## src/rtl/imu_poll_sched.sv

```systemverilog
// Periodic poll scheduler for the jb_imu SPI reader: timed starts, timeout/retry/fault, coherent snapshot.
// Optional IMU_POLL_SCHED_OVERRUN_EN adds overrun_count (ticks dropped while a transaction is running).
module imu_poll_sched #(
    parameter int PERIOD_CYCLES  = 250000,
    parameter int TIMEOUT_CYCLES = 50000,
    parameter int MAX_RETRY      = 2
) (
    input  logic           clock,
    input  logic           reset,
    input  logic           enable,
    input  logic           fault_clear,
    output logic           imu_start,
    input  logic           imu_done,
    input  logic [143:0]   imu_data,
    output logic [143:0]   sample,
    output logic           sample_valid,
    output logic [15:0]    sample_count,
    output logic [7:0]     timeout_count,
    output logic           busy,
`ifdef IMU_POLL_SCHED_OVERRUN_EN
    output logic [7:0]     overrun_count,
`endif
    output logic           fault
);
    localparam int PW = $clog2(PERIOD_CYCLES);
    localparam int TW = $clog2(TIMEOUT_CYCLES + 1);
    localparam int RW = $clog2(MAX_RETRY + 2);

    typedef enum logic [2:0] {S_IDLE, S_START, S_WAIT, S_LATCH, S_FAULT} state_t;

    state_t          r_state;
    state_t          w_next;
    logic [PW-1:0]   r_period_cnt;
    logic [TW-1:0]   r_to_cnt;
    logic [RW-1:0]   r_retry;
    logic            r_done_d;
    logic            r_done_rise;
    logic            r_sample_valid;
    logic [143:0]    r_sample;
    logic [15:0]     r_sample_count;
    logic [7:0]      r_timeout_count;
    logic            w_run;
    logic            w_tick;
    logic            w_timeout;
    logic            w_retry_ok;

    assign w_run      = enable && (r_state != S_FAULT);
    assign w_tick     = w_run && (r_period_cnt == PW'(PERIOD_CYCLES - 1));
    // A done edge in the same cycle as the last timeout count takes precedence.
    assign w_timeout  = (r_state == S_WAIT) && !r_done_rise &&
                        (r_to_cnt == TW'(TIMEOUT_CYCLES - 1));
    assign w_retry_ok = (r_retry < RW'(MAX_RETRY));

    always_ff @(posedge clock or negedge reset) begin
        if (!reset) begin
            r_state <= S_IDLE;
        end else begin
            r_state <= w_next;
        end
    end

    always_comb begin
        w_next = r_state;
        case (r_state)
            S_IDLE:  if (w_tick) w_next = S_START;
            S_START: w_next = S_WAIT;
            S_WAIT: begin
                if (r_done_rise)     w_next = S_LATCH;
                else if (w_timeout)  w_next = w_retry_ok ? S_START : S_FAULT;
            end
            S_LATCH: w_next = S_IDLE;
            S_FAULT: if (fault_clear) w_next = S_IDLE;
            default: w_next = S_IDLE;
        endcase
    end

    always_comb begin
        imu_start = (r_state == S_START);
        busy      = (r_state == S_START) || (r_state == S_WAIT) || (r_state == S_LATCH);
        fault     = (r_state == S_FAULT);
    end

    // Timeout count is 0 in START and counts every clock spent in WAIT.
    always_ff @(posedge clock or negedge reset) begin
        if (!reset) begin
            r_period_cnt    <= '0;
            r_to_cnt        <= '0;
            r_retry         <= '0;
            r_done_d        <= 1'b0;
            r_done_rise     <= 1'b0;
            r_timeout_count <= '0;
        end else begin
            if (!w_run || w_tick) r_period_cnt <= '0;
            else                  r_period_cnt <= r_period_cnt + 1'b1;

            r_to_cnt    <= (w_next == S_WAIT) ? r_to_cnt + 1'b1 : '0;
            r_done_d    <= imu_done;
            r_done_rise <= imu_done & ~r_done_d;

            if ((r_state == S_LATCH) || ((r_state == S_FAULT) && fault_clear))
                r_retry <= '0;
            else if (w_timeout && w_retry_ok)
                r_retry <= r_retry + 1'b1;

            if (w_timeout && (r_timeout_count != 8'hFF))
                r_timeout_count <= r_timeout_count + 1'b1;
        end
    end

    // Snapshot, count and strobe update together so the strobe always sees a complete sample.
    always_ff @(posedge clock or negedge reset) begin
        if (!reset) begin
            r_sample       <= '0;
            r_sample_count <= '0;
            r_sample_valid <= 1'b0;
        end else begin
            r_sample_valid <= (r_state == S_LATCH);
            if (r_state == S_LATCH) begin
                r_sample       <= imu_data;
                r_sample_count <= r_sample_count + 1'b1;
            end
        end
    end

`ifdef IMU_POLL_SCHED_OVERRUN_EN
    logic [7:0] r_overrun_count;

    always_ff @(posedge clock or negedge reset) begin
        if (!reset) begin
            r_overrun_count <= '0;
        end else if (w_tick && busy && (r_overrun_count != 8'hFF)) begin
            r_overrun_count <= r_overrun_count + 1'b1;
        end
    end

    assign overrun_count = r_overrun_count;
`endif

    assign sample        = r_sample;
    assign sample_valid  = r_sample_valid;
    assign sample_count  = r_sample_count;
    assign timeout_count = r_timeout_count;
endmodule
```

## config.mk

```make
export PLATFORM = asap7
export DESIGN_NAME = imu_poll_sched
export DESIGN_NICKNAME = d
export VERILOG_FILES = /design/src/rtl/imu_poll_sched.sv
export SDC_FILE = /design/constraint.sdc
export NUM_CORES = 1
export LEC_CHECK = 0
export BUFFER_PORTS_ARGS = -buffer_cell BUFx2_ASAP7_75t_R
export CAP_MARGIN = 20
export CORE_ASPECT_RATIO = 2
export CORE_MARGIN = 1
export CORE_UTILIZATION = 53
export CORNER = BC
export DETAILED_ROUTE_END_ITERATION = 6
export HOLD_SLACK_MARGIN = 6.0
export PLACE_DENSITY = 0.82
export SYNTH_ARGS = -nofsm -noshare
export SYNTH_HDL_FRONTEND = slang
export SYNTH_SLANG_ARGS = --single-unit
```

## constraint.sdc

```tcl
# times in ps, capacitances in fF
create_clock -name clock -period 320 [get_ports clock]
set_input_delay 48 -clock clock [delete_from_list [all_inputs] [get_ports clock]]
set_output_delay 48 -clock clock [all_outputs]
set_load 5 [all_outputs]
```

# Yosys cells after proc, flatten, opt, wreduce, memory -nomap -nowiden
# Index checks and enable logic that the tools add are counted.
# totals
reg_bits	210
inputBits	149
out_inout_bits	172
wordCells	52
# op_classes
addsub	5
order_cmp	1
eq_ne	9
muxes	10
bitwise_logic	2
n_reduce_logical	15
# op_table
operator	count
16-bit by 1-bit adder with 16-bit output, second input constant	2
18-bit by 1-bit adder with 18-bit output, second input constant	1
18-bit == test, second input constant	1
18-bit 2-to-1 mux	1
16-bit == test, second input constant	1
16-bit 2-to-1 mux	1
3-bit 2-to-1 mux	5
3-bit case mux with 4 select lines	1
3-bit by 2-bit == test with 1-bit output, second input constant	3
8-bit by 1-bit adder with 8-bit output, second input constant	1
8-bit inequality test, second input constant	1
1-bit logical AND	7
1-bit logical OR	4
2-bit 2-to-1 mux	2
3-bit by 1-bit == test with 1-bit output, second input constant	1
3-bit == test, second input constant	1
3-bit zero test	1
3-bit inequality test, second input constant	1
2-bit by 1-bit adder with 2-bit output, second input constant	1
1-bit zero test	2
2-bit < comparator, second input constant	1
2-bit nonzero test	1
1-bit bitwise AND	1
1-bit NOT	1

# Depth between registers and ports, before layout
# Gate-level depths: netlist of run 1.
# logic_depth
ltp_word	8
depth_mapped	7
ltp_nobuf	5

# Least setup slack after synthesis of run 1
# OpenSTA, ideal clock, no wires.
# synth_path
path_type	flip-flop to flip-flop
from	register r_to_cnt[0]
to	register r_to_cnt[13]
setup_time_ps	14.6
arrival_ps	217.1
required_ps	305.4
path_slack_ps	88.3
path_stages_with_launch	7
path_buffers	1
synth_period_minus_slack_ps	231.7
path_cell_list	DFFASRHQNx1 > OR5x1 > OR4x1 > BUFx2 > OR4x1 > XOR2x2 > AND2x2
# synth_between
elab_chain_cells	7
elab_cells_between_ends	8
# synth_lines
element	line	source
from (decl)	34	logic [TW-1:0] r_to_cnt;
from (signal assigned)	96	r_to_cnt <= (w_next == S_WAIT) ? r_to_cnt + 1'b1 : '0;
16-bit == test	51	(r_to_cnt == TW'(TIMEOUT_CYCLES - 1));
1-bit logical AND	50	assign w_timeout = (r_state == S_WAIT) && !r_done_rise &&
3-bit 2-to-1 mux	69	else if (w_timeout) w_next = w_retry_ok ? S_START : S_FAULT;
3-bit 2-to-1 mux	68	if (r_done_rise) w_next = S_LATCH;
3-bit case mux with 4 select lines	64	case (r_state)
3-bit by 2-bit == test with 1-bit output	96	
16-bit 2-to-1 mux *	96	
# Mark *: on every way between the ends. The rest lies on a longest branch, timed or not.
# A chain may end at the register's enable or synchronous reset.

# Worst setup path in the final report of run 1
# layout_path
from	register r_state[2]
to	register r_sample[135], in the netlist sample[135]
# layout_between
elab_chain_cells	1
# layout_lines
element	line	source
from (decl)	31	state_t r_state;
from (signal assigned)	58	r_state <= w_next;
3-bit by 2-bit == test with 1-bit output	118	if (r_state == S_LATCH) begin
to (signal assigned)	119	r_sample <= imu_data;
to (decl)	39	logic [143:0] r_sample;
# No other way between the ends.

==> impl_metrics.env, run 1 <==
export IMPL_status="completed"
export IMPL_cts_root_buf="BUFx8"
export IMPL_peakVddDrop_mv=9.37
export IMPL_drt_iter0_drc=174
export IMPL_antennaDiodeCount=0
export IMPL_synth_area_um2=136
export IMPL_fin_area_um2=176
export IMPL_wl_per_cell_um=1.88
export IMPL_cts_htree_levels=1
export IMPL_synthTopCellsByArea="DFFASRHQNx1 (59%), AND2x2 (10%), AO21x1 (9.2%), INVx1 (5.9%), XNOR2x2 (2.1%)"
export IMPL_crit_path_end="sample[135]"
export IMPL_rows=83
export IMPL_synth_cell_types=28
export IMPL_wl_m4_um=335
export IMPL_yosysTopAreaCell="DFFASRHQNx1"
export IMPL_min_path_type="in2reg"
export IMPL_rsz0062_at_grt="false"
export IMPL_cap_violations=0
export IMPL_cts_sink_count=210
export IMPL_total_power_mw=1.29
export IMPL_syn_inst=909
export IMPL_startpoint_type="flop"
export IMPL_design_core_area_um2=252
export IMPL_clk_latency_ps=64
export IMPL_layout_setup_ws_ps=72.6
export IMPL_grt_max_degree=111
export IMPL_cts_setup_buffers=0
export IMPL_synth_comb_area_leader="simple AND/OR/NAND/NOR gates"
export IMPL_yosysSeqAreaShare_pct=58.7
export IMPL_rrSetupSlack_ps=73
export IMPL_ys_seq_elements=210
export IMPL_synthSimpleGateAreaFrac_pct=19.6
export IMPL_finalWirelength_um=3010
export IMPL_drive_gt1_share_pct=39.5
export IMPL_min_delay_start="imu_data[98]"
export IMPL_timing_rr_end="sample[135]"
export IMPL_postSynth_asyncResetShare_pct=100
export IMPL_critPathLaunch="r_state[2]"
export IMPL_ctsHoldBuffers=2
export IMPL_clk_pin_slew_ps=33
export IMPL_die_y_um=24.6
export IMPL_power_density_nw_per_um2=7360
export IMPL_ys_warnings_count=1
export IMPL_grtUsageTotal_pct=10.8
export IMPL_leakage_nw=90.4
export IMPL_yosys_area_share_adder_pct=0
export IMPL_area_delta_synth_final_pct=29.6
export IMPL_initial_core_util_pct=53.8
export IMPL_wl_m3_um=1500
export IMPL_grt_ovfl_total=0
export IMPL_worst_pin_slew_ps=205
export IMPL_drtPass1Iterations=4
export IMPL_gp_congestion=0.547
export IMPL_synth_top_area_share_pct=58.7
export IMPL_grt_pass1_wl_um=4650
export IMPL_pre_cts_ws_ps=78.9
export IMPL_ys_flop_type="DFFASRHQNx1"
export IMPL_n_fill_cell=1330
export IMPL_setup_tns_ps=0
export IMPL_avgSynthCellArea_um2=0.149
export IMPL_synth_xor_area_share_pct=2.96
export IMPL_r2r_start="r_state[2]"
export IMPL_hold_violations=0
export IMPL_portBuffers=320
export IMPL_cts_tree="built"
export IMPL_setup_worst_path_class="reg2reg"
export IMPL_critical_path_endpoint_type="flop"
export IMPL_setup_viol=0
export IMPL_finalCritPeriodShare_pct=77.3
export IMPL_hpwlAfterDp_um=2320
export IMPL_cp_max_fo=40
export IMPL_m2Wirelength_um=977
export IMPL_fin_nets=1578
export IMPL_ctsResizeCount=0
export IMPL_clockBufferDepth=3
export IMPL_fin_crit_ps=247
export IMPL_clock_skew_ps=10.7
export IMPL_r2r_cells=6
export IMPL_timing_fmax_ghz=4.04
export IMPL_antenna_left=0
export IMPL_required_ps=363
export IMPL_synth_compound_area_share_pct=10.7
export IMPL_slew_limit_headroom_pct=35.9
export IMPL_yosysMostFrequentCell="DFFASRHQNx1"
export IMPL_grt_pass1_vias=9209
export IMPL_numCtsBuffers=11
export IMPL_dpl_cell_area_um2=171
export IMPL_die_width_um=13.3
export IMPL_crit_arrival_ps=290
export IMPL_vias=9714
export IMPL_remaining_drc_errors=0
export IMPL_finalMaxSlewViolations=0
export IMPL_num_io_pins=321
export IMPL_synth_commonest_cells="DFFASRHQNx1 (210), INVx1 (182), AND2x2 (157), AO21x1 (143), BUFx2 (35)"
export IMPL_die_area_um2=328
export IMPL_viasPerCell=6.08
-- worst min path at each step --
stage	endpoint	slack, ps	cells past startpoint
after floorplan	r_done_d	31	0
after global placement	r_done_rise	39	1
after detailed placement	r_done_rise	39	1
after CTS	r_state[2]	6	3
after global routing	sample[132]	8	3
final	sample[98]	6	3
-- layout by cell type, fill, tap and decap left out, drive strengths merged --
cell type and count:
AND2 157, AND3 28, AND4 5, AND5 1, AO21 143, AO22 1
AO221 1, BUF 350, DFFASRHQN 210, INV 184, NAND2 24, NAND3 1
NOR2 8, NOR3 2, OA21 6, OA211 1, OAI21 8, OR2 17
OR3 24, OR4 22, OR5 5, TIEHI 210, XNOR2 18, XOR2 7
-- metrics by stage --
stage | util [%] | instances | hold slack (ps)
floorplan | - | 1118 | 31.1
detailed placement | 68.1 | 1578 | 39.2
global route | 69.8 | 1599 | 8.18
CTS | 69.7 | 1597 | 6.24
finish | 69.8 | 1599 | 6.09
global placement | 68.1 | 1578 | 38.8
-- registers in the layout, summed over array words and instances (netlist names) --
name,count
sample,144
r_period_cnt,18
r_to_cnt,16
sample_count,16
timeout_count,8
r_state,3
r_retry,2
r_done_d,1
r_done_rise,1
sample_valid,1
-- area by class of cell --
cell class              count  area (um^2)  share of cell area, %
well taps                 166         4.84                   2.76
repair buffers            335         25.0                   14.2
clock buffers              15         3.81                   2.17
clock inverters             2        0.204                  0.116
tie cells                 210         9.19                   5.23
multi-input cells         479         45.1                   25.7
flip-flops and latches    210         79.6                   45.3
inverters                 182         7.99                   4.55
-- worst max-delay path, stage by stage (launching register included) --
cell and delay [ps]:
DFFASRHQNx1 59, INVx1 16, OR3x2 32, INVx3 33
BUFx3 36, AND2x2 23, AO21x1 12
-- where the power goes --
part	internal (mW)	total, mW	switching, mW
combinational	0.0379	0.0939	0.0560
sequential	0.538	0.540	0.00190
clock	0.337	0.660	0.323
-- layer usage --
metal  up-vias  global-route usage [%]  share of wire, %
M5           2                    4.48               6.6
M2        5211                    22.9                32
M7           -                       0                 0
M3         705                    22.9                50
M4         164                    2.97                11
M1        3630                       -                 -
M6           2                       0                 0
-- kinds of logic after synthesis --
logic type             count (synthesis)
XOR/XNOR                              25
AO/OA/AOI/OAI                        160
buffers and inverters                219
AND/OR/NAND/NOR                      294
flip-flops                           210
other                                  1
Note: power is estimated with default switching activity, not from simulation.
==> inputs of run 2 (changes only) <==
- clock period: 320 -> 250 ps (I/O delays scaled with it)
==> run 2 against run 1 <==
Critical path depth fell by 1. Clock power rose by 26%. Fmax rose by 5.1%. Sequential share of layout area fell by 2.7 points. Global-route usage rose by 1.0 points. Sequential power rose by 28%. First-iteration DRC count rose by 33%. Via count rose by 9.8%. Clock skew fell by 2.9 ps. Worst hold slack improved by 4.2 ps. Combinational power rose by 84%. Cell count rose by 9.5%. Critical endpoint is now sample_count[15]. Largest cell class unchanged.
==> impl_metrics.env, run 2 (synthesis results as in run 1) <==
export IMPL_rrSetupSlack_ps=15
export IMPL_cts_root_buf="BUFx8"
export IMPL_remaining_drc_errors=0
export IMPL_vias=10700
export IMPL_wl_per_cell_um=1.86
export IMPL_wl_m4_um=385
export IMPL_wl_m3_um=1680
export IMPL_die_area_um2=328
export IMPL_area_delta_synth_final_pct=37.8
export IMPL_setup_worst_path_class="reg2reg"
export IMPL_clk_pin_slew_ps=23
export IMPL_drive_gt1_share_pct=45.3
export IMPL_num_io_pins=321
export IMPL_max_stage_delay_ps=53
export IMPL_gp_congestion=0.546
export IMPL_initial_core_util_pct=53.8
export IMPL_clk_latency_ps=61
export IMPL_grt_pass1_wl_um=5110
export IMPL_rows=83
export IMPL_timing_fmax_ghz=4.25
export IMPL_fin_crit_ps=235
export IMPL_power_density_nw_per_um2=9070
export IMPL_clock_skew_ps=7.75
export IMPL_grt_pass1_vias=10200
export IMPL_cp_cell_sequence="OR4x1 > OR4x1 > OR5x1 > OR5x1 > XNOR2x2"
export IMPL_worst_path_max_delay_cell="DFFASRHQNx1"
export IMPL_cts_setup_buffers=0
export IMPL_cp_max_fo=6
export IMPL_drtPass1Iterations=4
export IMPL_die_width_um=13.3
export IMPL_slew_limit_headroom_pct=53.8
export IMPL_final_cell_mix="BUFx2 (473), DFFASRHQNx1 (210), TIEHIx1 (210), INVx1 (181), AND2x2 (157)"
export IMPL_finalMaxSlewViolations=0
export IMPL_required_ps=295
export IMPL_grt_ovfl_total=0
export IMPL_critical_path_endpoint_type="flop"
export IMPL_startpoint_type="flop"
export IMPL_cts_sink_count=210
export IMPL_cts_htree_levels=1
export IMPL_grtUsageTotal_pct=11.8
export IMPL_cts_tree="built"
export IMPL_clockBufferDepth=3
export IMPL_hpwlAfterDp_um=2310
export IMPL_leakage_nw=97.7
export IMPL_worst_pin_slew_ps=148
export IMPL_finalCritPeriodShare_pct=94.2
export IMPL_largest_register_ffs=144
export IMPL_n_fill_cell=1128
export IMPL_fin_nets=1731
export IMPL_drt_iter0_drc=231
export IMPL_design_core_area_um2=252
export IMPL_cap_violations=0
export IMPL_die_y_um=24.6
export IMPL_peakVddDrop_mv=10.9
export IMPL_rsz0062_at_grt="false"
export IMPL_final_util_pct=74.2
export IMPL_hold_violations=0
export IMPL_final_common_cell="BUFx2"
export IMPL_antenna_left=0
export IMPL_setup_viol=0
export IMPL_grt_max_degree=109
export IMPL_portBuffers=320
export IMPL_antennaDiodeCount=0
export IMPL_setup_tns_ps=0
export IMPL_finalWirelength_um=3250
export IMPL_numCtsBuffers=11
export IMPL_status="completed"
export IMPL_crit_arrival_ps=280
export IMPL_viasPerCell=6.09
export IMPL_min_path_type="in2reg"
export IMPL_m2Wirelength_um=1010
[run 2: cell count changes in the layout (fill, tap and decap cells not counted)]
cell / previous run / this run
BUFx2: 324 / 473
BUFx3: 5 / 10
INVx5: 2 / 0
[run 2: critical path: cells and delay by family, from the launching register on]
| kind | cells | cell delay, ps |
|---|---|---|
| xor+xnor | 1 | 22 |
| simple gates | 4 | 142 |
| flops | 1 | 53 |
[run 2: power by group]
| group | switching [mW] | total [mW] | leakage [nW] | internal (mW) |
|---|---|---|---|---|
| Sequential | 0.00245 | 0.692 | 20.9 | 0.689 |
| Combinational | 0.0869 | 0.173 | 73.0 | 0.0860 |
| Clock | 0.399 | 0.829 | 3.76 | 0.429 |
| Total | 0.489 | 1.69 | 97.7 | 1.20 |
[run 2: worst paths after layout]
path                            startpoint                to  depth (start not counted)
min                               imu_done          r_done_d                          4
max                        sample_count[0]  sample_count[15]                          5
max reg2reg                sample_count[0]  sample_count[15]                          5
max in group asynchronous            reset        sample[41]                          5
min in group asynchronous            reset  r_period_cnt[16]                          4
min reg2reg                       r_done_d       r_done_rise                          1
[run 2: repair_timing]
action	CTS	global route
endpoints found under the hold margin	180	0
hold buffers	152	0
resized for setup	0	0
[run 2: final cells by class]
type,instances,area (um^2),share of cell area [%]
Clock buffer,16,3.88,2.08
Timing Repair Buffer,488,36.2,19.4
Multi-Input combinational cell,479,45.1,24.1
Tap cell,166,4.84,2.59
Tie cell,210,9.19,4.92
Inverter,182,7.99,4.28
Sequential cell,210,79.6,42.6
[run 2: per-layer routing]
metal / global-route usage, % / part of all wire [%] / vias up
M6: 0 / 0 / 2
M4: 3.00 / 12 / 167
M7: 0 / 0 / -
M1: - / - / 3935
M2: 25.4 / 31 / 5693
M5: 4.04 / 5.5 / 2
M3: 25.5 / 52 / 864
[run 2: metrics by stage]
stage          total power, mW  hold WS, ps  setup slack (ps)  std cells  area, um^2
6_report                  1.69         10.3              14.5       1751         187
3_3_place_gp             0.826         38.6              20.6       1583         172
5_1_grt                   1.74         8.47              10.3       1751         187
4_1_cts                   1.70         8.00              16.8       1751         187
3_5_place_dp             0.827         39.0              18.4       1583         172
2_1_floorplan            0.747         20.6              18.3       1118         145
==> inputs of run 3 (changes only) <==
- REMOVE_ABC_BUFFERS: unset -> 1
- SETUP_SLACK_MARGIN: unset -> 50.0
==> run 3 against run 2 <==
Die area unchanged. First-iteration DRC count decreased by 8.7%. Cell count increased by 2.7%. Critical path depth decreased by 1. Critical endpoint is now sample[52].
==> impl_metrics.env, run 3 (synthesis results as in run 1) <==
export IMPL_grt_max_degree=70
export IMPL_cap_violations=0
export IMPL_worst_path_max_delay_cell="DFFASRHQNx1"
export IMPL_power_density_nw_per_um2=8810
export IMPL_cts_root_buf="BUFx8"
export IMPL_setup_tns_ps=0
export IMPL_remaining_drc_errors=0
export IMPL_cts_htree_levels=1
export IMPL_leakage_nw=106
export IMPL_die_y_um=24.6
export IMPL_min_path_type="in2async"
export IMPL_critical_path_endpoint_type="flop"
export IMPL_max_stage_delay_ps=56
export IMPL_final_cell_mix="BUFx2 (469), DFFASRHQNx1 (210), TIEHIx1 (210), INVx1 (179), AND2x2 (157)"
export IMPL_finalMaxSlewViolations=0
export IMPL_slew_limit_headroom_pct=47.6
export IMPL_required_ps=301
export IMPL_finalWirelength_um=3480
export IMPL_grtUsageTotal_pct=12.6
export IMPL_crit_arrival_ps=278
export IMPL_grt_pass1_wl_um=5420
export IMPL_pre_cts_ws_ps=13.9
export IMPL_grt_ovfl_total=0
export IMPL_die_width_um=13.3
export IMPL_numCtsBuffers=11
export IMPL_area_delta_synth_final_pct=41.7
export IMPL_timing_fmax_ghz=4.41
export IMPL_cts_sink_count=210
export IMPL_peakVddDrop_mv=10.4
export IMPL_antenna_left=0
export IMPL_num_io_pins=321
export IMPL_cts_tree="built"
export IMPL_setup_worst_path_class="reg2reg"
export IMPL_drt_iter0_drc=211
export IMPL_antennaDiodeCount=0
export IMPL_layout_setup_ws_ps=23.3
export IMPL_vias=11100
export IMPL_hold_violations=0
export IMPL_rows=83
export IMPL_grt_pass1_vias=10700
export IMPL_initial_core_util_pct=53.8
export IMPL_hpwlAfterDp_um=2420
export IMPL_setup_viol=0
export IMPL_clock_skew_ps=6.40
export IMPL_fin_crit_ps=227
export IMPL_drtPass1Iterations=4
export IMPL_cp_max_fo=69
export IMPL_gp_congestion=0.550
export IMPL_worst_pin_slew_ps=168
export IMPL_status="completed"
export IMPL_cp_cell_sequence="OR3x2 > BUFx3 > BUFx12f > AO21x1"
export IMPL_fin_nets=1778
export IMPL_final_common_cell="BUFx2"
export IMPL_startpoint_type="flop"
export IMPL_rsz0062_at_grt="true"
export IMPL_portBuffers=320
export IMPL_viasPerCell=6.17
export IMPL_clk_latency_ps=60
export IMPL_clk_pin_slew_ps=18
export IMPL_design_core_area_um2=252
export IMPL_drive_gt1_share_pct=47.2
export IMPL_finalCritPeriodShare_pct=90.7
export IMPL_die_area_um2=328
export IMPL_wl_per_cell_um=1.94
export IMPL_largest_register_ffs=144
export IMPL_clockBufferDepth=3
## run 3: path summary, 6_finish.rpt
path	slack, ps	cells after the start	startpoint	endpoint
max in group asynchronous	165	4	reset	sample[129]
hold / removal	10	3	reset	sample[8]
setup reg to reg	23	4	r_state[0]	sample[52]
min in group clock	12	4	imu_done	r_done_d
setup / recovery	23	4	r_state[0]	sample[52]
hold reg to reg	40	1	r_done_d	r_done_rise
## run 3: worst max-delay path, delay by kind of cell, from the launching register on
family | cells | cell delay (ps)
flops | 1 | 56
simple gates | 1 | 41
compound gates | 1 | 35
buf+inv | 2 | 34
## run 3: stage by stage
step                cells  util (%)  power, mW  instance area, um^2  hold slack [ps]
floorplan            1081         -      0.747                  142             20.6
global placement     1588      68.4      0.829                  172             39.2
detailed placement   1588      68.4      0.830                  172             39.5
CTS                  1783      75.6       1.70                  190             6.69
global route         1799      76.3       1.74                  192             8.88
finish               1799      76.3       1.69                  192             10.3
## run 3: metal layers
metal / wire (um) / GRT usage (%) / part of all wire (%) / vias to the layer above
M1: - / - / - / 4032
M2: 1020 / 25.7 / 29 / 5931
M3: 1870 / 28.5 / 54 / 937
M4: 410 / 2.94 / 12 / 203
M5: 184 / 4.27 / 5.3 / 2
M6: 0 / 0 / 0 / 2
M7: 0 / 0 / 0 / -
## run 3: repair_timing
action,4_1_cts,5_1_grt
hold buffers,151,1
setup endpoints to repair,175,172
hold endpoints to repair,184,1
gates resized for setup,16,11
cloned,1,1
setup buffers,26,14
pin swaps,37,23
## run 3: cell type report
cell class | count | area (um^2)
clock inverters | 3 | 0.467
well taps | 166 | 4.84
repair buffers | 533 | 40.9
inverters | 182 | 8.06
repair inverters | 1 | 0.0583
clock buffers | 14 | 3.57
fillers | 1055 | 59.7
tie cells | 210 | 9.19
flip-flops and latches | 210 | 79.6
multi-input cells | 480 | 45.4
## run 3: report_power, final
| group | switching (mW) | internal (mW) |
|---|---|---|
| logic | 0.0908 | 0.0890 |
| registers | 0.00152 | 0.688 |
| clock network | 0.415 | 0.406 |
| total | 0.508 | 1.18 |
